## src/rtl/gcd_sequencer.sv

```systemverilog
// Host-facing controller for one binary GCD engine: accepts operand pairs, runs the
// engine with a timeout guard, short-circuits zero operands, and returns the result.
module gcd_sequencer #(
   parameter int WIDTH   = 8,
   parameter int TIMEOUT = 32,
   parameter int CNT_W   = 6
) (
   input  logic             clk,
   input  logic             resetb,
   input  logic             in_valid,
   output logic             in_ready,
   input  logic [WIDTH-1:0] in_u,
   input  logic [WIDTH-1:0] in_v,
   output logic             out_valid,
   input  logic             out_ready,
   output logic [WIDTH-1:0] out_res,
   output logic             out_err,
   output logic [CNT_W-1:0] out_cycles,
   output logic             eng_ld,
   output logic [WIDTH-1:0] eng_u,
   output logic [WIDTH-1:0] eng_v,
   input  logic             eng_done,
   input  logic [WIDTH-1:0] eng_res,
   output logic             busy,
   output logic [1:0]       state_dbg
);

   // Handshakes: a transfer happens on a rising clk edge where valid && ready are both 1;
   // the source holds valid and data stable until that edge, and ready never waits on valid.

   typedef enum logic [1:0] {IDLE = 2'd0, LOAD = 2'd1, WAIT = 2'd2, RESP = 2'd3} state_t;

   localparam logic [CNT_W-1:0] TMO = CNT_W'(TIMEOUT);

   state_t           state, state_nxt;
   logic [CNT_W-1:0] cnt;
   logic [CNT_W-1:0] cnt_inc;
   logic [WIDTH-1:0] op_u, op_v;
   logic             accept, zero_op, timeout_hit;

   assign accept      = in_valid && in_ready;
   assign zero_op     = (in_u == '0) || (in_v == '0);
   assign cnt_inc     = cnt + CNT_W'(1);
   assign timeout_hit = (cnt_inc == TMO);

   always_ff @(posedge clk or negedge resetb) begin
      if (!resetb) state <= IDLE;
      else         state <= state_nxt;
   end

   always_comb begin
      state_nxt = state;
      case (state)
         IDLE: if (accept) state_nxt = zero_op ? RESP : LOAD;
         LOAD: state_nxt = WAIT;
         WAIT: if (eng_done || timeout_hit) state_nxt = RESP;
         RESP: if (out_ready) state_nxt = IDLE;
         default: state_nxt = IDLE;
      endcase
   end

   always_comb begin
      in_ready  = (state == IDLE);
      busy      = (state != IDLE);
      eng_ld    = (state == LOAD);
      out_valid = (state == RESP);
      state_dbg = state;
   end

   assign eng_u = op_u;
   assign eng_v = op_v;

   // Operands only change on acceptance, so the engine inputs stay stable through LOAD/WAIT.
   // eng_done is only trusted in WAIT; elsewhere it reflects stale engine state.
   always_ff @(posedge clk or negedge resetb) begin
      if (!resetb) begin
         op_u       <= '0;
         op_v       <= '0;
         cnt        <= '0;
         out_res    <= '0;
         out_err    <= 1'b0;
         out_cycles <= '0;
      end else begin
         case (state)
            IDLE: begin
               if (accept) begin
                  op_u <= in_u;
                  op_v <= in_v;
                  if (zero_op) begin
                     out_res    <= in_u | in_v;
                     out_err    <= 1'b0;
                     out_cycles <= '0;
                  end
               end
            end
            LOAD: cnt <= '0;
            WAIT: begin
               if (cnt < TMO) cnt <= cnt_inc;
               if (eng_done) begin
                  out_res    <= eng_res;
                  out_err    <= 1'b0;
                  out_cycles <= cnt_inc;
               end else if (timeout_hit) begin
                  out_res    <= '0;
                  out_err    <= 1'b1;
                  out_cycles <= TMO;
               end
            end
            default: ;
         endcase
      end
   end

endmodule

```

## config.mk

```make
export PLATFORM = asap7
export DESIGN_NAME = gcd_sequencer
export DESIGN_NICKNAME = d
export VERILOG_FILES = /design/src/rtl/gcd_sequencer.sv
export SDC_FILE = /design/constraint.sdc
export NUM_CORES = 1
export LEC_CHECK = 0
export BUFFER_PORTS_ARGS = -buffer_cell BUFx2_ASAP7_75t_R
export CORE_MARGIN = 2
export CORE_UTILIZATION = 48
export CORNER = WC
export DETAILED_ROUTE_END_ITERATION = 8
export PLACE_DENSITY = 0.87
export SLEW_MARGIN = 20
export SYNTH_ARGS = -nofsm -noshare
export SYNTH_HDL_FRONTEND = slang
export SYNTH_SLANG_ARGS = --single-unit
```

## constraint.sdc

```tcl
# times in ps, capacitances in fF
create_clock -name clk -period 440 [get_ports clk]
set_clock_uncertainty 5 [all_clocks]
set_input_delay 44 -clock clk [delete_from_list [all_inputs] [get_ports clk]]
set_output_delay 44 -clock clk [all_outputs]
set_load 2 [all_outputs]
```

## asap7_excerpts/config.mk

```make
# From asap7/config.mk (excerpt)
# A value set with ?= is a default, which the design's own settings replace.
export DONT_USE_CELLS          = *x1p*_ASAP7* *xp*_ASAP7*
export DONT_USE_CELLS          += SDF* ICG*
export IO_PLACER_H             ?= M4
export IO_PLACER_V             ?= M5
export MIN_ROUTING_LAYER       ?= M2
export MIN_CLK_ROUTING_LAYER   ?= M4
export MAX_ROUTING_LAYER       ?= M7
```

## asap7_excerpts/tech.lef

```lef
# From asap7/lef/asap7_tech_1x_201209.lef (excerpt)
LAYER M1
  TYPE ROUTING ;
  DIRECTION VERTICAL ;
  PITCH 0.036 ;
  WIDTH 0.018 ;
END M1
LAYER M2
  TYPE ROUTING ;
  DIRECTION HORIZONTAL ;
  WIDTH 0.018 ;
  PITCH 0.045 0.036 ;
END M2
LAYER M3
  TYPE ROUTING ;
  DIRECTION VERTICAL ;
  PITCH 0.036 ;
  WIDTH 0.018 ;
END M3
LAYER M4
  TYPE ROUTING ;
  DIRECTION HORIZONTAL ;
  PITCH 0.048 ;
  WIDTH 0.024 ;
END M4
LAYER M5
  TYPE ROUTING ;
  DIRECTION VERTICAL ;
  PITCH 0.048 ;
  WIDTH 0.024 ;
END M5
LAYER M6
  TYPE ROUTING ;
  DIRECTION HORIZONTAL ;
  PITCH 0.064 ;
  WIDTH 0.032 ;
END M6
LAYER M7
  TYPE ROUTING ;
  DIRECTION VERTICAL ;
  PITCH 0.064 ;
  WIDTH 0.032 ;
  TYPE ROUTING ;
  DIRECTION VERTICAL ;
END M7
# From asap7/lef/asap7sc7p5t_28_R_1x_220121a.lef (excerpt)
SITE asap7sc7p5t
  CLASS CORE ;
  SIZE 0.054 BY 0.270 ;
END asap7sc7p5t
```

## asap7_excerpts/setRC.tcl

```tcl
# From asap7/setRC.tcl (excerpt)
# Resistance in kohm and capacitance in fF, per um of wire. Final timing uses extracted values instead.
set_layer_rc -layer M2 -resistance 4.62311E-02 -capacitance 1.84542E-01
set_layer_rc -layer M3 -resistance 3.63251E-02 -capacitance 1.53955E-01
set_layer_rc -layer M4 -resistance 2.03083E-02 -capacitance 1.89434E-01
set_layer_rc -layer M5 -resistance 1.93005E-02 -capacitance 1.71593E-01
set_layer_rc -layer M6 -resistance 1.18619E-02 -capacitance 1.76146E-01
set_layer_rc -layer M7 -resistance 1.25311E-02 -capacitance 1.47030E-01
set_wire_rc -signal -resistance 3.23151E-02 -capacitance 1.73323E-01
set_wire_rc -clock -resistance 5.13971E-02 -capacitance 1.44549E-01
```

## asap7_excerpts/cells.lib

```liberty
/* Parts of the Liberty data used for synthesis and timing (excerpt, values as in the source).
   Cells: for some kinds of gate, the type with the most total area after synthesis of the first
   run. It also covers part of the worst setup path after layout of the first run. Delay tables are
   given for some arcs of that path, cut to the rows and columns near its slews and loads. All files
   have the units and conditions of the first. Everything else is left out. */
/* asap7/lib/NLDM/asap7sc7p5t_AO_RVT_SS_nldm_211120.lib.gz */
library (asap7sc7p5t_AO_RVT_SS_nldm_211120) {
  delay_model : table_lookup;
  capacitive_load_unit (1,ff);
  leakage_power_unit : "1pW";
  time_unit : "1ps";
  voltage_unit : "1V";
  input_threshold_pct_fall : 50;
  input_threshold_pct_rise : 50;
  nom_temperature : 100;
  nom_voltage : 0.63;
  output_threshold_pct_fall : 50;
  output_threshold_pct_rise : 50;
  slew_lower_threshold_pct_fall : 10;
  slew_lower_threshold_pct_rise : 10;
  slew_upper_threshold_pct_fall : 90;
  slew_upper_threshold_pct_rise : 90;
  operating_conditions (PVT_0P63V_100C) {
    process : 1;
    temperature : 100;
    voltage : 0.63;
  }
  lu_table_template (delay_template_7x7_x1) {
    variable_1 : input_net_transition;
    variable_2 : total_output_net_capacitance;
  }
  cell (AO211x2_ASAP7_75t_R) {
    area : 0.23328;
    pin (Y) {
      direction : output;
      function : "(A1 * A2) + (B) + (C)";
      timing () {
        related_pin : "A2";
        timing_sense : positive_unate;
        timing_type : combinational;
        cell_fall (delay_template_7x7_x1) {
          index_1 ("20, 40, 80");
          index_2 ("2.88, 5.76, 11.52");
          values ( \
            "45.0265, 53.6756, 68.8023", \
            "48.8064, 57.4638, 72.5882", \
            "54.361, 63.2076, 78.5059" \
          );
        }
      }
    }
    pin (A1) {
      direction : input;
      capacitance : 0.843544;
    }
    pin (A2) {
      direction : input;
      capacitance : 0.793978;
    }
    pin (B) {
      direction : input;
      capacitance : 0.768002;
    }
    pin (C) {
      direction : input;
      capacitance : 0.807729;
    }
  }
  cell (AO21x1_ASAP7_75t_R) {
    area : 0.08748;
    leakage_power () {
      value : 1595.57;
    }
    pin (Y) {
      direction : output;
      function : "(A1 * A2) + (B)";
    }
    pin (A1) {
      direction : input;
      capacitance : 0.514506;
    }
    pin (A2) {
      direction : input;
      capacitance : 0.528252;
    }
    pin (B) {
      direction : input;
      capacitance : 0.529141;
    }
  }
}
/* asap7/lib/NLDM/asap7sc7p5t_INVBUF_RVT_SS_nldm_220122.lib.gz */
library (asap7sc7p5t_INVBUF_RVT_SS_nldm_211120) {
  lu_table_template (delay_template_7x7_x1) {
    variable_1 : input_net_transition;
    variable_2 : total_output_net_capacitance;
  }
  cell (INVx1_ASAP7_75t_R) {
    area : 0.04374;
    leakage_power () {
      value : 707.158;
    }
    pin (Y) {
      direction : output;
      function : "!A";
    }
    pin (A) {
      direction : input;
      capacitance : 0.578766;
    }
  }
  cell (INVx3_ASAP7_75t_R) {
    area : 0.0729;
    pin (Y) {
      direction : output;
      function : "!A";
      timing () {
        related_pin : "A";
        timing_sense : negative_unate;
        timing_type : combinational;
        cell_rise (delay_template_7x7_x1) {
          index_1 ("40, 80");
          index_2 ("2.88, 5.76");
          values ( \
            "22.0196, 30.0672", \
            "29.1648, 40.5314" \
          );
        }
      }
    }
    pin (A) {
      direction : input;
      capacitance : 1.64217;
    }
  }
}
/* asap7/lib/NLDM/asap7sc7p5t_OA_RVT_SS_nldm_211120.lib.gz */
library (asap7sc7p5t_OA_RVT_SS_nldm_211120) {
  lu_table_template (delay_template_7x7_x1) {
    variable_1 : input_net_transition;
    variable_2 : total_output_net_capacitance;
  }
  cell (OA21x2_ASAP7_75t_R) {
    area : 0.10206;
    pin (Y) {
      direction : output;
      function : "(A1 * B) + (A2 * B)";
      timing () {
        related_pin : "A2";
        timing_sense : positive_unate;
        timing_type : combinational;
        cell_rise (delay_template_7x7_x1) {
          index_1 ("40, 80, 160");
          index_2 ("1.44, 2.88");
          values ( \
            "40.7443, 46.4653", \
            "50.5105, 56.3339", \
            "64.0367, 69.9439" \
          );
        }
      }
    }
    pin (A1) {
      direction : input;
      capacitance : 0.513005;
    }
    pin (A2) {
      direction : input;
      capacitance : 0.542924;
    }
    pin (B) {
      direction : input;
      capacitance : 0.531608;
    }
  }
}
/* asap7/lib/NLDM/asap7sc7p5t_SEQ_RVT_SS_nldm_220123.lib */
library (asap7sc7p5t_SEQ_RVT_SS_nldm_220123) {
  lu_table_template (delay_template_7x7) {
    variable_1 : input_net_transition;
    variable_2 : total_output_net_capacitance;
  }
  cell (DFFASRHQNx1_ASAP7_75t_R) {
    area : 0.37908;
    leakage_power () {
      value : 4004.39;
    }
    pin (QN) {
      direction : output;
      function : "IQN";
      timing () {
        related_pin : "CLK";
        timing_sense : non_unate;
        timing_type : rising_edge;
        cell_fall (delay_template_7x7) {
          index_1 ("40, 80");
          index_2 ("0.72, 1.44");
          values ( \
            "92.7843, 102.134", \
            "103.8, 113.186" \
          );
        }
      }
    }
    pin (CLK) {
      direction : input;
      capacitance : 0.433982;
    }
    pin (D) {
      direction : input;
      capacitance : 0.527811;
    }
    pin (RESETN) {
      direction : input;
      capacitance : 0.704025;
    }
    pin (SETN) {
      direction : input;
      capacitance : 1.02641;
    }
    ff (IQN,IQNN) {
      clear : "!SETN";
      clocked_on : "CLK";
      next_state : "!D";
      preset : "!RESETN";
    }
  }
}
/* asap7/lib/NLDM/asap7sc7p5t_SIMPLE_RVT_SS_nldm_211120.lib.gz */
library (asap7sc7p5t_SIMPLE_RVT_SS_nldm_211120) {
  lu_table_template (delay_template_7x7_x1) {
    variable_1 : input_net_transition;
    variable_2 : total_output_net_capacitance;
  }
  cell (NOR2x1_ASAP7_75t_R) {
    area : 0.08748;
    leakage_power () {
      value : 1352.53;
    }
    pin (Y) {
      direction : output;
      function : "(!A * !B)";
    }
    pin (A) {
      direction : input;
      capacitance : 0.940205;
    }
    pin (B) {
      direction : input;
      capacitance : 0.955654;
    }
  }
  cell (OR3x1_ASAP7_75t_R) {
    area : 0.08748;
    pin (Y) {
      direction : output;
      function : "(A) + (B) + (C)";
      timing () {
        related_pin : "C";
        timing_sense : positive_unate;
        timing_type : combinational;
        cell_fall (delay_template_7x7_x1) {
          index_1 ("40, 80, 160");
          index_2 ("1.44, 2.88, 5.76");
          values ( \
            "55.4759, 64.4735, 79.9924", \
            "61.5917, 70.8082, 86.4769", \
            "70.0792, 79.7669, 95.8531" \
          );
        }
      }
    }
    pin (A) {
      direction : input;
      capacitance : 0.549179;
    }
    pin (B) {
      direction : input;
      capacitance : 0.510903;
    }
    pin (C) {
      direction : input;
      capacitance : 0.511424;
    }
  }
  cell (OR5x1_ASAP7_75t_R) {
    area : 0.11664;
    pin (Y) {
      direction : output;
      function : "(A) + (B) + (C) + (D) + (E)";
      timing () {
        related_pin : "E";
        timing_sense : positive_unate;
        timing_type : combinational;
        cell_fall (delay_template_7x7_x1) {
          index_1 ("40, 80");
          index_2 ("1.44, 2.88");
          values ( \
            "83.8743, 95.0801", \
            "89.0235, 100.183" \
          );
        }
      }
    }
    pin (A) {
      direction : input;
      capacitance : 0.483058;
    }
    pin (B) {
      direction : input;
      capacitance : 0.434739;
    }
    pin (C) {
      direction : input;
      capacitance : 0.433194;
    }
    pin (D) {
      direction : input;
      capacitance : 0.434474;
    }
    pin (E) {
      direction : input;
      capacitance : 0.47167;
    }
  }
}
```

# Cells and area after synthesis of the first run, for the excerpt's cell types
# cell n area_um2
set synth_cell_usage {}
lappend synth_cell_usage {DFFASRHQNx1 39 14.784}
lappend synth_cell_usage {AO21x1 41 3.587}
lappend synth_cell_usage {INVx1 41 1.793}
lappend synth_cell_usage {NOR2x1 17 1.487}
lappend synth_cell_usage {OR3x1 11 0.962}
lappend synth_cell_usage {OA21x2 9 0.919}
lappend synth_cell_usage {AO211x2 1 0.233}
lappend synth_cell_usage {OR5x1 1 0.117}
lappend synth_cell_usage {{types not in the excerpt (23)} 53 5.540}
lappend synth_cell_usage {{all cells} 213 29.422}

# Slew, load and delay along the final worst setup path of the first run
# Extracted parasitics: loads include the wires, and delays are computed at the effective capacitance, not at the whole load.
dict set report layout_launch {
  path_kind {register to register}
  launch_clock_arrival_ps 79.7
}
# cell pins edges wire_delay_in_ps in_slew_ps output_load_fF cell_delay_ps
set layout_arcs {}
lappend layout_arcs {DFFASRHQNx1 {CLK -> QN} {rise -> fall} 0.0 55.4 1.13 102.3}
lappend layout_arcs {OR5x1 {E -> Y} {fall -> fall} 0.1 40.0 2.69 93.4}
lappend layout_arcs {OR3x1 {C -> Y} {fall -> fall} 0.3 47.9 1.80 58.9}
lappend layout_arcs {AO211x2 {A2 -> Y} {fall -> fall} 0.0 31.2 11.13 69.1}
lappend layout_arcs {INVx3 {A -> Y} {fall -> rise} 1.5 67.8 5.61 36.5}
lappend layout_arcs {OA21x2 {A2 -> Y} {rise -> rise} 0.4 44.9 0.64 38.7}
dict set report layout_capture {
  arrival_ps 481.1
  required_time_ps 490.8
  path_slack_ps 9.7
}

==> results.py, run 1 <==
metrics = {
    "routing": {
        "viasPerCell": 5.98,
        "wl_um": 701,
        "m3WireLength_um": 347,
        "wl_m4_um": 95,
        "drtPass1Iterations": 3,
        "wire_per_inst_um": 1.74,
        "dr.first_iter.drc_count": 49,
        "routedLengthm2_um": 207,
        "drc": 0,
        "antenna_left": 0,
        "vias": 2410,
    },
    "finish": {
        "syn_to_final_growth_pct": 35.7,
        "antennaDiodeCount": 0,
        "drive_above_1_share_pct": 38.9,
        "nNetsFinal": 375,
    },
    "worst_setup_path": {
        "cp.arrival_ps": 481,
        "startpoint_type": "flip-flop",
        "r2r_cells": 5,
        "critPathSlowestCell": "DFFASRHQNx1",
        "worstPathRequired_ps": 491,
        "worstSetupPathType": "flip-flop to flip-flop",
        "r2r-start": "cnt[3]",
        "cp_cell_sequence": "OR5x1, OR3x1, AO211x2, INVx3, OA21x2",
        "cp-end-kind": "flip-flop",
        "worstPathMaxFanout": 14,
        "r2r_end": "out_res[6]",
        "regToRegSetupSlack_ps": 10,
        "slowest_delay_ps": 102,
    },
    "clocking": {
        "path_clk_slew_ps": 61,
        "cts_max_level": 2,
        "cts_tree": "done",
        "cts_setup_buffers": 0,
        "cts-buffers-inserted": 5,
        "clockBufferDepth": 2,
        "ctsRootBufferMaster": "BUFx2",
        "cts_sinks": 39,
        "clock_latency_ps": 80,
    },
    "synth": {
        "seq_area_frac_synth_pct": 50.2,
        "yosys_warnings": 1,
        "synth_ff_type": "DFFASRHQNx1",
        "synth.cell_area_um2": 29.4,
        "yosysTopAreaCell": "DFFASRHQNx1",
        "synth-seq-cells": 39,
        "synth_top_cells_by_area": "DFFASRHQNx1 (50%), AO21x1 (12%), INVx1 (6.1%)",
        "synth_cell_type_count": 31,
        "synthDominantCellAreaShare_pct": 50.2,
        "synth.avg_cell_area_um2": 0.138,
        "synth_cells": 213,
        "ys_async_sr_fraction_pct": 100,
    },
    "timing": {
        "slew_headroom_pct": 56.9,
        "final.min_clock_period_ps": 430,
        "rsz0062_at_grt": "no",
        "hold_viol": 0,
        "timing.fmax_mhz": 2320,
        "worst_slack_ps": 9.69,
        "maxSlewViolCount": 0,
        "tightestPinTransition_ps": 138,
        "setup_viol": 0,
        "min_period_over_period_pct": 97.8,
        "holdWs_ps": 6.99,
    },
    "global_route": {
        "grt_use_total_pct": 6.11,
        "grt_overflow_total": 0,
        "grt_first_pass_wirelength_um": 1090,
        "grt_pass1_vias": 2250,
        "grt_max_degree": 40,
    },
    "floorplanning": {
        "initial_core_util_pct": 50.0,
        "die_h_um": 11.8,
        "rows": 28,
        "core_area_um2": 58.8,
        "die-area_um2": 140,
        "num_io_pins": 66,
        "dieWidth_um": 11.8,
    },
    "hold_path": {
        "min_from": "in_u[4]",
        "worstHoldPathCells": 3,
        "hold_path_end": "eng_u[4]",
        "hold_class": "input port to flip-flop",
    },
    "pwr": {
        "power_uw": 423,
        "leakage_uw": 0.375,
        "ir_worst_vdd_uv": 2960,
        "p_per_area_mw_per_mm2": 10600,
    },
    "place": {
        "gp_congestion": 0.575,
        "hpwlAfterDp_um": 540,
        "pre_cts_ws_ps": -14.3,
        "portBuffers": 65,
    },
    "job": {
        "cap_violations": 0,
    },
    "outcome": {
        "status": "complete, no violations",
    },
}
[through the flow]
| stage | cells | setup TNS (ps) | util (%) | area, um2 |
|---|---|---|---|---|
| floorplan | 251 | -6.33 | - | 31.1 |
| global placement | 371 | -47.6 | 63.6 | 37.4 |
| detailed placement | 371 | -111 | 63.6 | 37.4 |
| CTS | 396 | 0 | 67.0 | 39.4 |
| global route | 403 | 0 | 67.9 | 39.9 |
| finish | 403 | 0 | 67.9 | 39.9 |
[cell type report]
cell class,count,area [um2]
fill,307,18.9
multi-input combinational,117,11.7
clock buffer,6,0.569
timing repair buffer,101,7.45
tie,39,1.71
clock inverter,2,0.175
inverter,43,1.94
tap,56,1.63
sequential,39,14.8
[flip-flops by register name, indices dropped and copies added, names as in the netlist]
signal and cells:
eng_v 8, eng_u 8, out_cycles 6, out_res 8, out_err 1, state_dbg 2
cnt 6
[power by group]
| group | total, uW | internal, uW | switching [uW] |
|---|---|---|---|
| sequential | 145 | 127 | 18.2 |
| clock | 46.8 | 18.6 | 28.1 |
| combinational | 231 | 112 | 119 |
| total | 423 | 257 | 165 |
[placed cells by master (no fill, tap or decap), types with 5 or more instances in the layout]
| master | instances |
|---|---|
| INVx1 | 40 |
| DFFASRHQNx1 | 39 |
| OA21x2 | 9 |
| NOR2x1 | 17 |
| AO21x1 | 41 |
| TIEHIx1 | 39 |
| AND3x1 | 5 |
| BUFx2 | 102 |
| OR3x1 | 11 |
[what timing repair did]
action | 4_1_cts | 5_1_grt
hold endpoints to repair | 17 | 42
pin swaps | 0 | 0
hold buffers | 17 | 7
setup endpoints to repair | 8 | 8
resized for setup | 1 | 2
[cell families (layout without fill, tap and decap cells)]
group	Yosys count	in the layout	synth area share, %
flops	39	39	50.2
buf+inv	56	152	9.96
xor+xnor	4	4	2.18
compound gates	67	67	23.2
simple gates	46	46	14.3
other cells	1	39	0.149
[synthesized netlist by cell type, types with 2 or more instances]
cell type    instances
AND2x2               4
AND3x1               5
AO21x1              41
AO21x2               2
AO32x1               4
AOI21x1              3
BUFx2               12
DFFASRHQNx1         39
INVx1               41
INVx2                2
NOR2x1              17
OA21x2               9
OR3x1               11
OR4x1                4
XNOR2x2              3
[critical path, delay by kind of cell, from the launching register on]
family | cells | cell delay [ps]
buf+inv | 1 | 37
simple gates | 2 | 152
flops | 1 | 102
compound gates | 2 | 108
[worst max-delay path by stage]
stage	endpoint	slack (ps)	from	depth (start not counted)
global placement	out_res[7]	-6	cnt[3]	5
CTS	out_res[6]	3	cnt[3]	5
finish	out_res[6]	10	cnt[3]	5
detailed placement	out_res[0]	-14	cnt[3]	5
global route	out_res[6]	1	cnt[3]	5
floorplan	out_res[0]	-0.8	cnt[0]	5
[metal layers]
metal,vias to the layer above,share of wire (%),GRT usage [%]
M7,-,0,0
M6,0,0,0
M5,0,7.3,3.03
M4,52,14,2.48
M3,192,50,13.0
M2,1245,30,11.3
M1,921,-,-
Power figures use the tool's default switching activity.
==> inputs of run 2 (changes only) <==
--- a/config.mk
+++ b/config.mk
@@ -11,6 +11,7 @@
 export CORNER = WC
 export DETAILED_ROUTE_END_ITERATION = 8
 export PLACE_DENSITY = 0.87
+export SETUP_SLACK_MARGIN = 2.0
 export SLEW_MARGIN = 20
 export SYNTH_ARGS = -nofsm -noshare
 export SYNTH_HDL_FRONTEND = slang
==> constraint.sdc (replaced) <==
# times in ps, capacitances in fF
create_clock -name clk -period 355 [get_ports clk]
set_clock_uncertainty 5 [all_clocks]
set_input_delay 35.5 -clock clk [delete_from_list [all_inputs] [get_ports clk]]
set_output_delay 35.5 -clock clk [all_outputs]
set_load 2 [all_outputs]
==> run 2 against run 1 <==
The run now ends with setup timing unresolved. Combinational power increased by 58%. Clock-buffer cell count unchanged. Worst setup slack got worse by 61 ps. Critical path depth increased by 1. Register-to-register slack got worse by 61 ps. Global-route usage increased by 0.56 points. Sequential share of layout area decreased by 4.2 points. Largest cell class unchanged. Largest power group unchanged.
==> results.py, run 2 (synthesis results as in run 1) <==
metrics = {
    "pwr": {
        "ir_worst_vdd_uv": 4070,
        "leakage_uw": 0.501,
        "p_per_area_mw_per_mm2": 13400,
        "power_uw": 604,
    },
    "worst_setup_path": {
        "slowest_delay_ps": 104,
        "worst-path-buf-inv": 1,
        "critPathTopFamily": "simple AND/OR/NAND/NOR gates",
        "cp.arrival_ps": 482,
        "startpoint_type": "flip-flop",
        "worstPathMaxFanout": 7,
        "worstSetupPathType": "flip-flop to flip-flop",
        "cp_cell_sequence": "OR5x1, OR3x1, AO211x2, BUFx6f, AO21x1, OA21x2",
        "cp-end-kind": "flip-flop",
        "worstPathRequired_ps": 431,
        "critPathSlowestCell": "DFFASRHQNx1",
    },
    "floorplanning": {
        "die-area_um2": 140,
        "initial_core_util_pct": 50.0,
        "die_h_um": 11.8,
        "core_area_um2": 58.8,
        "rows": 28,
        "num_io_pins": 66,
        "dieWidth_um": 11.8,
    },
    "finish": {
        "syn_to_final_growth_pct": 53.2,
        "final_cells": 444,
        "final_common_cell": "BUFx2",
        "nNetsFinal": 416,
        "drive_above_1_share_pct": 46.9,
        "antennaDiodeCount": 0,
        "layout_common_cells": "BUFx2 (120), AO21x1 (40), INVx1 (39), DFFASRHQNx1 (39), TIEHIx1 (39)",
        "fillers": 234,
        "post-route-util_pct": 76.7,
    },
    "timing": {
        "min_period_over_period_pct": 114,
        "worst_slack_ps": -51.1,
        "slew_headroom_pct": 43.8,
        "setup_viol": 31,
        "maxSlewViolCount": 0,
        "tightestPinTransition_ps": 180,
        "final.min_clock_period_ps": 406,
        "hold_viol": 0,
        "timing.fmax_mhz": 2460,
        "rsz0062_at_grt": "yes",
    },
    "clocking": {
        "cts_sinks": 39,
        "clock_latency_ps": 82,
        "cts-buffers-inserted": 5,
        "cts_tree": "done",
        "ctsRootBufferMaster": "BUFx2",
        "clockBufferDepth": 2,
        "cts_max_level": 2,
        "path_clk_slew_ps": 60,
    },
    "place": {
        "dp_cells": 393,
        "gp_congestion": 0.589,
        "pre_cts_ws_ps": -43.9,
        "hpwlAfterDp_um": 576,
        "portBuffers": 65,
    },
    "routing": {
        "antenna_left": 0,
        "vias": 2732,
        "drc": 0,
        "wl_um": 861,
        "wire_per_inst_um": 1.94,
        "dr.first_iter.drc_count": 88,
        "drtPass1Iterations": 4,
        "viasPerCell": 6.15,
    },
    "global_route": {
        "grt_pass1_vias": 2422,
        "grt_first_pass_wirelength_um": 1190,
        "grt_use_total_pct": 6.67,
        "grt_overflow_total": 0,
        "grt_max_degree": 40,
    },
    "hold_path": {
        "hold_class": "input port to async pin",
    },
    "outcome": {
        "violations": "setup timing",
        "status": "finished, violations left",
    },
    "job": {
        "cap_violations": 0,
    },
}
-- run 2: cell count changes in the layout (fill, tap and decap cells not counted), sizes merged --
cell	change
BUF	+41
-- run 2: worst min-delay path: stages --
cell,delay (ps)
BUFx2,20
BUFx2,24
BUFx3,76
-- run 2: area by class of cell --
class                   instances  area (um2)  share of cell area [%]
flip-flops and latches         39        14.8                    32.8
multi-input cells             117        12.1                    26.8
repair buffers                142        12.1                    26.8
inverters                      43        2.03                    4.50
tie cells                      39        1.71                    3.79
well taps                      56        1.63                    3.62
clock buffers                   6       0.569                    1.26
clock inverters                 2       0.175                   0.388
-- run 2: path summary, 6_finish.rpt --
check                              start            end  slack [ps]  cells past startpoint
min in group clk                eng_done   state_dbg[0]          15                      4
max                               cnt[3]     out_res[4]         -51                      6
min                               resetb       eng_v[0]           7                      3
max in group asynchronous         resetb     out_res[5]         283                      3
max reg2reg                       cnt[3]     out_res[4]         -51                      6
min reg2reg                out_cycles[3]  out_cycles[3]          94                      2
-- run 2: timing repair --
action,CTS,global route
cloned,1,3
pin swaps,6,6
setup endpoints to repair,25,38
hold buffers,21,5
resized for setup,24,26
setup buffers,5,8
endpoints found under the hold margin,54,43
-- run 2: metal layers --
metal  GRT usage [%]  wire length, um  up-vias
M6                 0                0        0
M2              12.6              249     1431
M7                 0                0        -
M5              2.82               56        2
M1                 -                -     1003
M4              2.51              104       50
M3              14.5              451      246
-- run 2: report_power, final --
part	internal, uW	switching (uW)	total [uW]
Sequential	157	23.5	181
Clock	23.1	35.9	59.0
Combinational	192	171	364
-- run 2: through the flow --
stage	area, um2	hold slack [ps]	setup TNS [ps]
6_report	45.1	7.34	-883
5_1_grt	45.1	9.01	-1155
2_1_floorplan	31.3	2.25	-948
3_3_place_gp	39.4	49.8	-549
3_5_place_dp	39.4	50.2	-649
4_1_cts	42.9	0.224	-652
==> inputs of run 3 (changes only) <==
--- a/config.mk
+++ b/config.mk
@@ -12,6 +12,7 @@
 export DETAILED_ROUTE_END_ITERATION = 8
 export PLACE_DENSITY = 0.87
 export SETUP_SLACK_MARGIN = 2.0
+export SKIP_CTS_REPAIR_TIMING = 1
 export SLEW_MARGIN = 20
 export SYNTH_ARGS = -nofsm -noshare
 export SYNTH_HDL_FRONTEND = slang
==> run 3 against run 2 <==
The flow still finishes with violations (setup timing). Clock power is 1% lower. Global-route usage decreased by 0.63 points. Utilization fell by 2.8 points. Maximum frequency increased by 1.2%. Power fell by 4.4%. Critical path depth is the same. Clock-buffer cell count is the same. Sequential share of layout area increased by 1.2 points. Worst setup slack improved by 4.7 ps. Critical path type unchanged. Largest power group unchanged.
==> results.py, run 3 (synthesis results as in run 1) <==
metrics = {
    "worst_setup_path": {
        "slowest_delay_ps": 102,
        "worstSetupPathType": "flip-flop to flip-flop",
        "crit_path_end": "out_res[4]",
        "cp-end-kind": "flip-flop",
        "worstPathRequired_ps": 429,
        "worstPathMaxFanout": 7,
        "r2r-start": "cnt[0]",
        "critPathTopFamily": "simple AND/OR/NAND/NOR gates",
        "startpoint_type": "flip-flop",
        "cp_cell_sequence": "OR5x1, OR3x1, AO211x2, BUFx6f, AO21x1, OA21x2",
        "r2r_cells": 6,
        "regToRegSetupSlack_ps": -46,
        "crit_path_start": "cnt[0]",
        "r2r_end": "out_res[4]",
        "critPathSlowestCell": "DFFASRHQNx1",
        "worst-path-buf-inv": 1,
        "path_depth": 6,
        "cp.arrival_ps": 476,
    },
    "job": {
        "cap_violations": 0,
    },
    "clocking": {
        "cts_sinks": 39,
        "cts_max_level": 2,
        "clock_latency_ps": 82,
        "ctsRootBufferMaster": "BUFx2",
        "path_clk_slew_ps": 58,
        "cts_tree": "done",
        "clockBufferDepth": 2,
        "cts-buffers-inserted": 5,
    },
    "floorplanning": {
        "die_h_um": 11.8,
        "rows": 28,
        "dieWidth_um": 11.8,
        "num_io_pins": 66,
        "initial_core_util_pct": 50.0,
        "core_area_um2": 58.8,
        "die-area_um2": 140,
    },
    "routing": {
        "dr.first_iter.drc_count": 65,
        "vias": 2583,
        "antenna_left": 0,
        "wl_um": 762,
        "wire_per_inst_um": 1.76,
        "viasPerCell": 5.97,
        "drc": 0,
        "drtPass1Iterations": 4,
    },
    "timing": {
        "final.min_clock_period_ps": 401,
        "worst_slack_ps": -46.5,
        "tightestPinTransition_ps": 92.7,
        "hold_viol": 0,
        "rsz0062_at_grt": "yes",
        "slew_headroom_pct": 71.0,
        "setup_viol": 22,
        "holdWs_ps": 3.42,
        "maxSlewViolCount": 0,
        "setup_tns_ps": -747,
        "min_period_over_period_pct": 113,
        "timing.fmax_mhz": 2490,
    },
    "pwr": {
        "leakage_uw": 0.451,
        "switching_share_pct": 38.1,
        "ir_worst_vdd_uv": 4000,
        "p_clk_share_pct": 10.1,
        "combPwrFrac_pct": 58.8,
        "switchingPower_uw": 220,
        "p_per_area_mw_per_mm2": 13300,
        "internal_power_uw": 356,
        "pwr-share-seq_pct": 31.1,
    },
    "finish": {
        "drive_above_1_share_pct": 44.8,
        "nNetsFinal": 405,
        "multi_input_area_um2": 11.9,
        "layout_common_cells": "BUFx2 (115), AO21x1 (40), INVx1 (39), DFFASRHQNx1 (39), TIEHIx1 (39)",
        "seq_area_um2": 14.8,
        "antennaDiodeCount": 0,
        "final_common_cell": "BUFx2",
        "fillers": 244,
        "syn_to_final_growth_pct": 47.6,
    },
    "global_route": {
        "grt_pass1_vias": 2213,
        "grt_max_degree": 40,
        "grt_use_total_pct": 6.03,
        "grt_overflow_total": 0,
        "grt_first_pass_wirelength_um": 1070,
    },
    "place": {
        "hpwlAfterDp_um": 576,
        "gp_congestion": 0.589,
        "portBuffers": 65,
        "pre_cts_ws_ps": -43.9,
    },
    "outcome": {
        "violations": "setup timing",
        "status": "finished, violations left",
    },
    "hold_path": {
        "hold_class": "input port to flip-flop",
    },
}
-- run 3: cell count changes in the layout (fill, tap and decap cells not counted) --
cell | before | now
INVx4 | 2 | 1
BUFx12f | 1 | 0
AND3x1 | 4 | 5
NOR2x2 | 2 | 1
BUFx6f | 20 | 13
INVx5 | 1 | 2
BUFx2 | 120 | 115
NOR2x1 | 15 | 16
BUFx3 | 6 | 8
AND3x4 | 1 | 0
-- run 3: worst min-delay path by stage --
stage                         start            to  slack (ps)  depth (start not counted)
final                       in_v[7]      eng_v[7]           3                          3
after global routing        in_v[7]      eng_v[7]           2                          3
after CTS                 out_ready  state_dbg[1]         -49                          2
after detailed placement  out_ready  state_dbg[1]          50                          2
after global placement    out_ready  state_dbg[1]          50                          2
after floorplan              resetb        cnt[0]           2                          0
-- run 3: per-stage QoR --
step | util (%) | total power [uW] | cells | instance area (um2)
global placement | 67.0 | 482 | 393 | 39.4
floorplan | - | 394 | 251 | 31.3
global route | 73.9 | 598 | 433 | 43.4
detailed placement | 67.0 | 488 | 393 | 39.4
finish | 73.9 | 577 | 433 | 43.4
CTS | 68.2 | 544 | 401 | 40.1
-- run 3: area by class of cell --
cell class                 count  share of cell area (%)
sequential                    39                    34.0
multi-input combinational    117                    27.4
clock inverter                 2                   0.403
timing repair buffer         131                    24.4
clock buffer                   6                    1.31
inverter                      43                    4.70
tap                           56                    3.76
tie                           39                    3.93
-- run 3: power groups by stage --
stage	clock network, uW	logic (uW)	registers [uW]
3_3_place_gp	0	302	181
5_1_grt	61.3	355	182
6_report	58.3	339	179
4_1_cts	58.1	307	179
2_1_floorplan	0	212	182
3_5_place_dp	0	306	182
-- run 3: metal layers --
layer / GRT usage, % / wire, um / vias to the layer above
M1: - / - / 981
M2: 11.4 / 234 / 1362
M3: 12.6 / 386 / 185
M4: 2.34 / 93 / 51
M5: 3.18 / 47 / 4
M6: 0 / 0 / 0
M7: 0 / 0 / -
-- run 3: worst register-to-register path, stage delays in order (launching register included) --
cell and delay (ps):
DFFASRHQNx1 102, OR5x1 82, OR3x1 54, AO211x2 58, BUFx6f 40, AO21x1 33, OA21x2 26
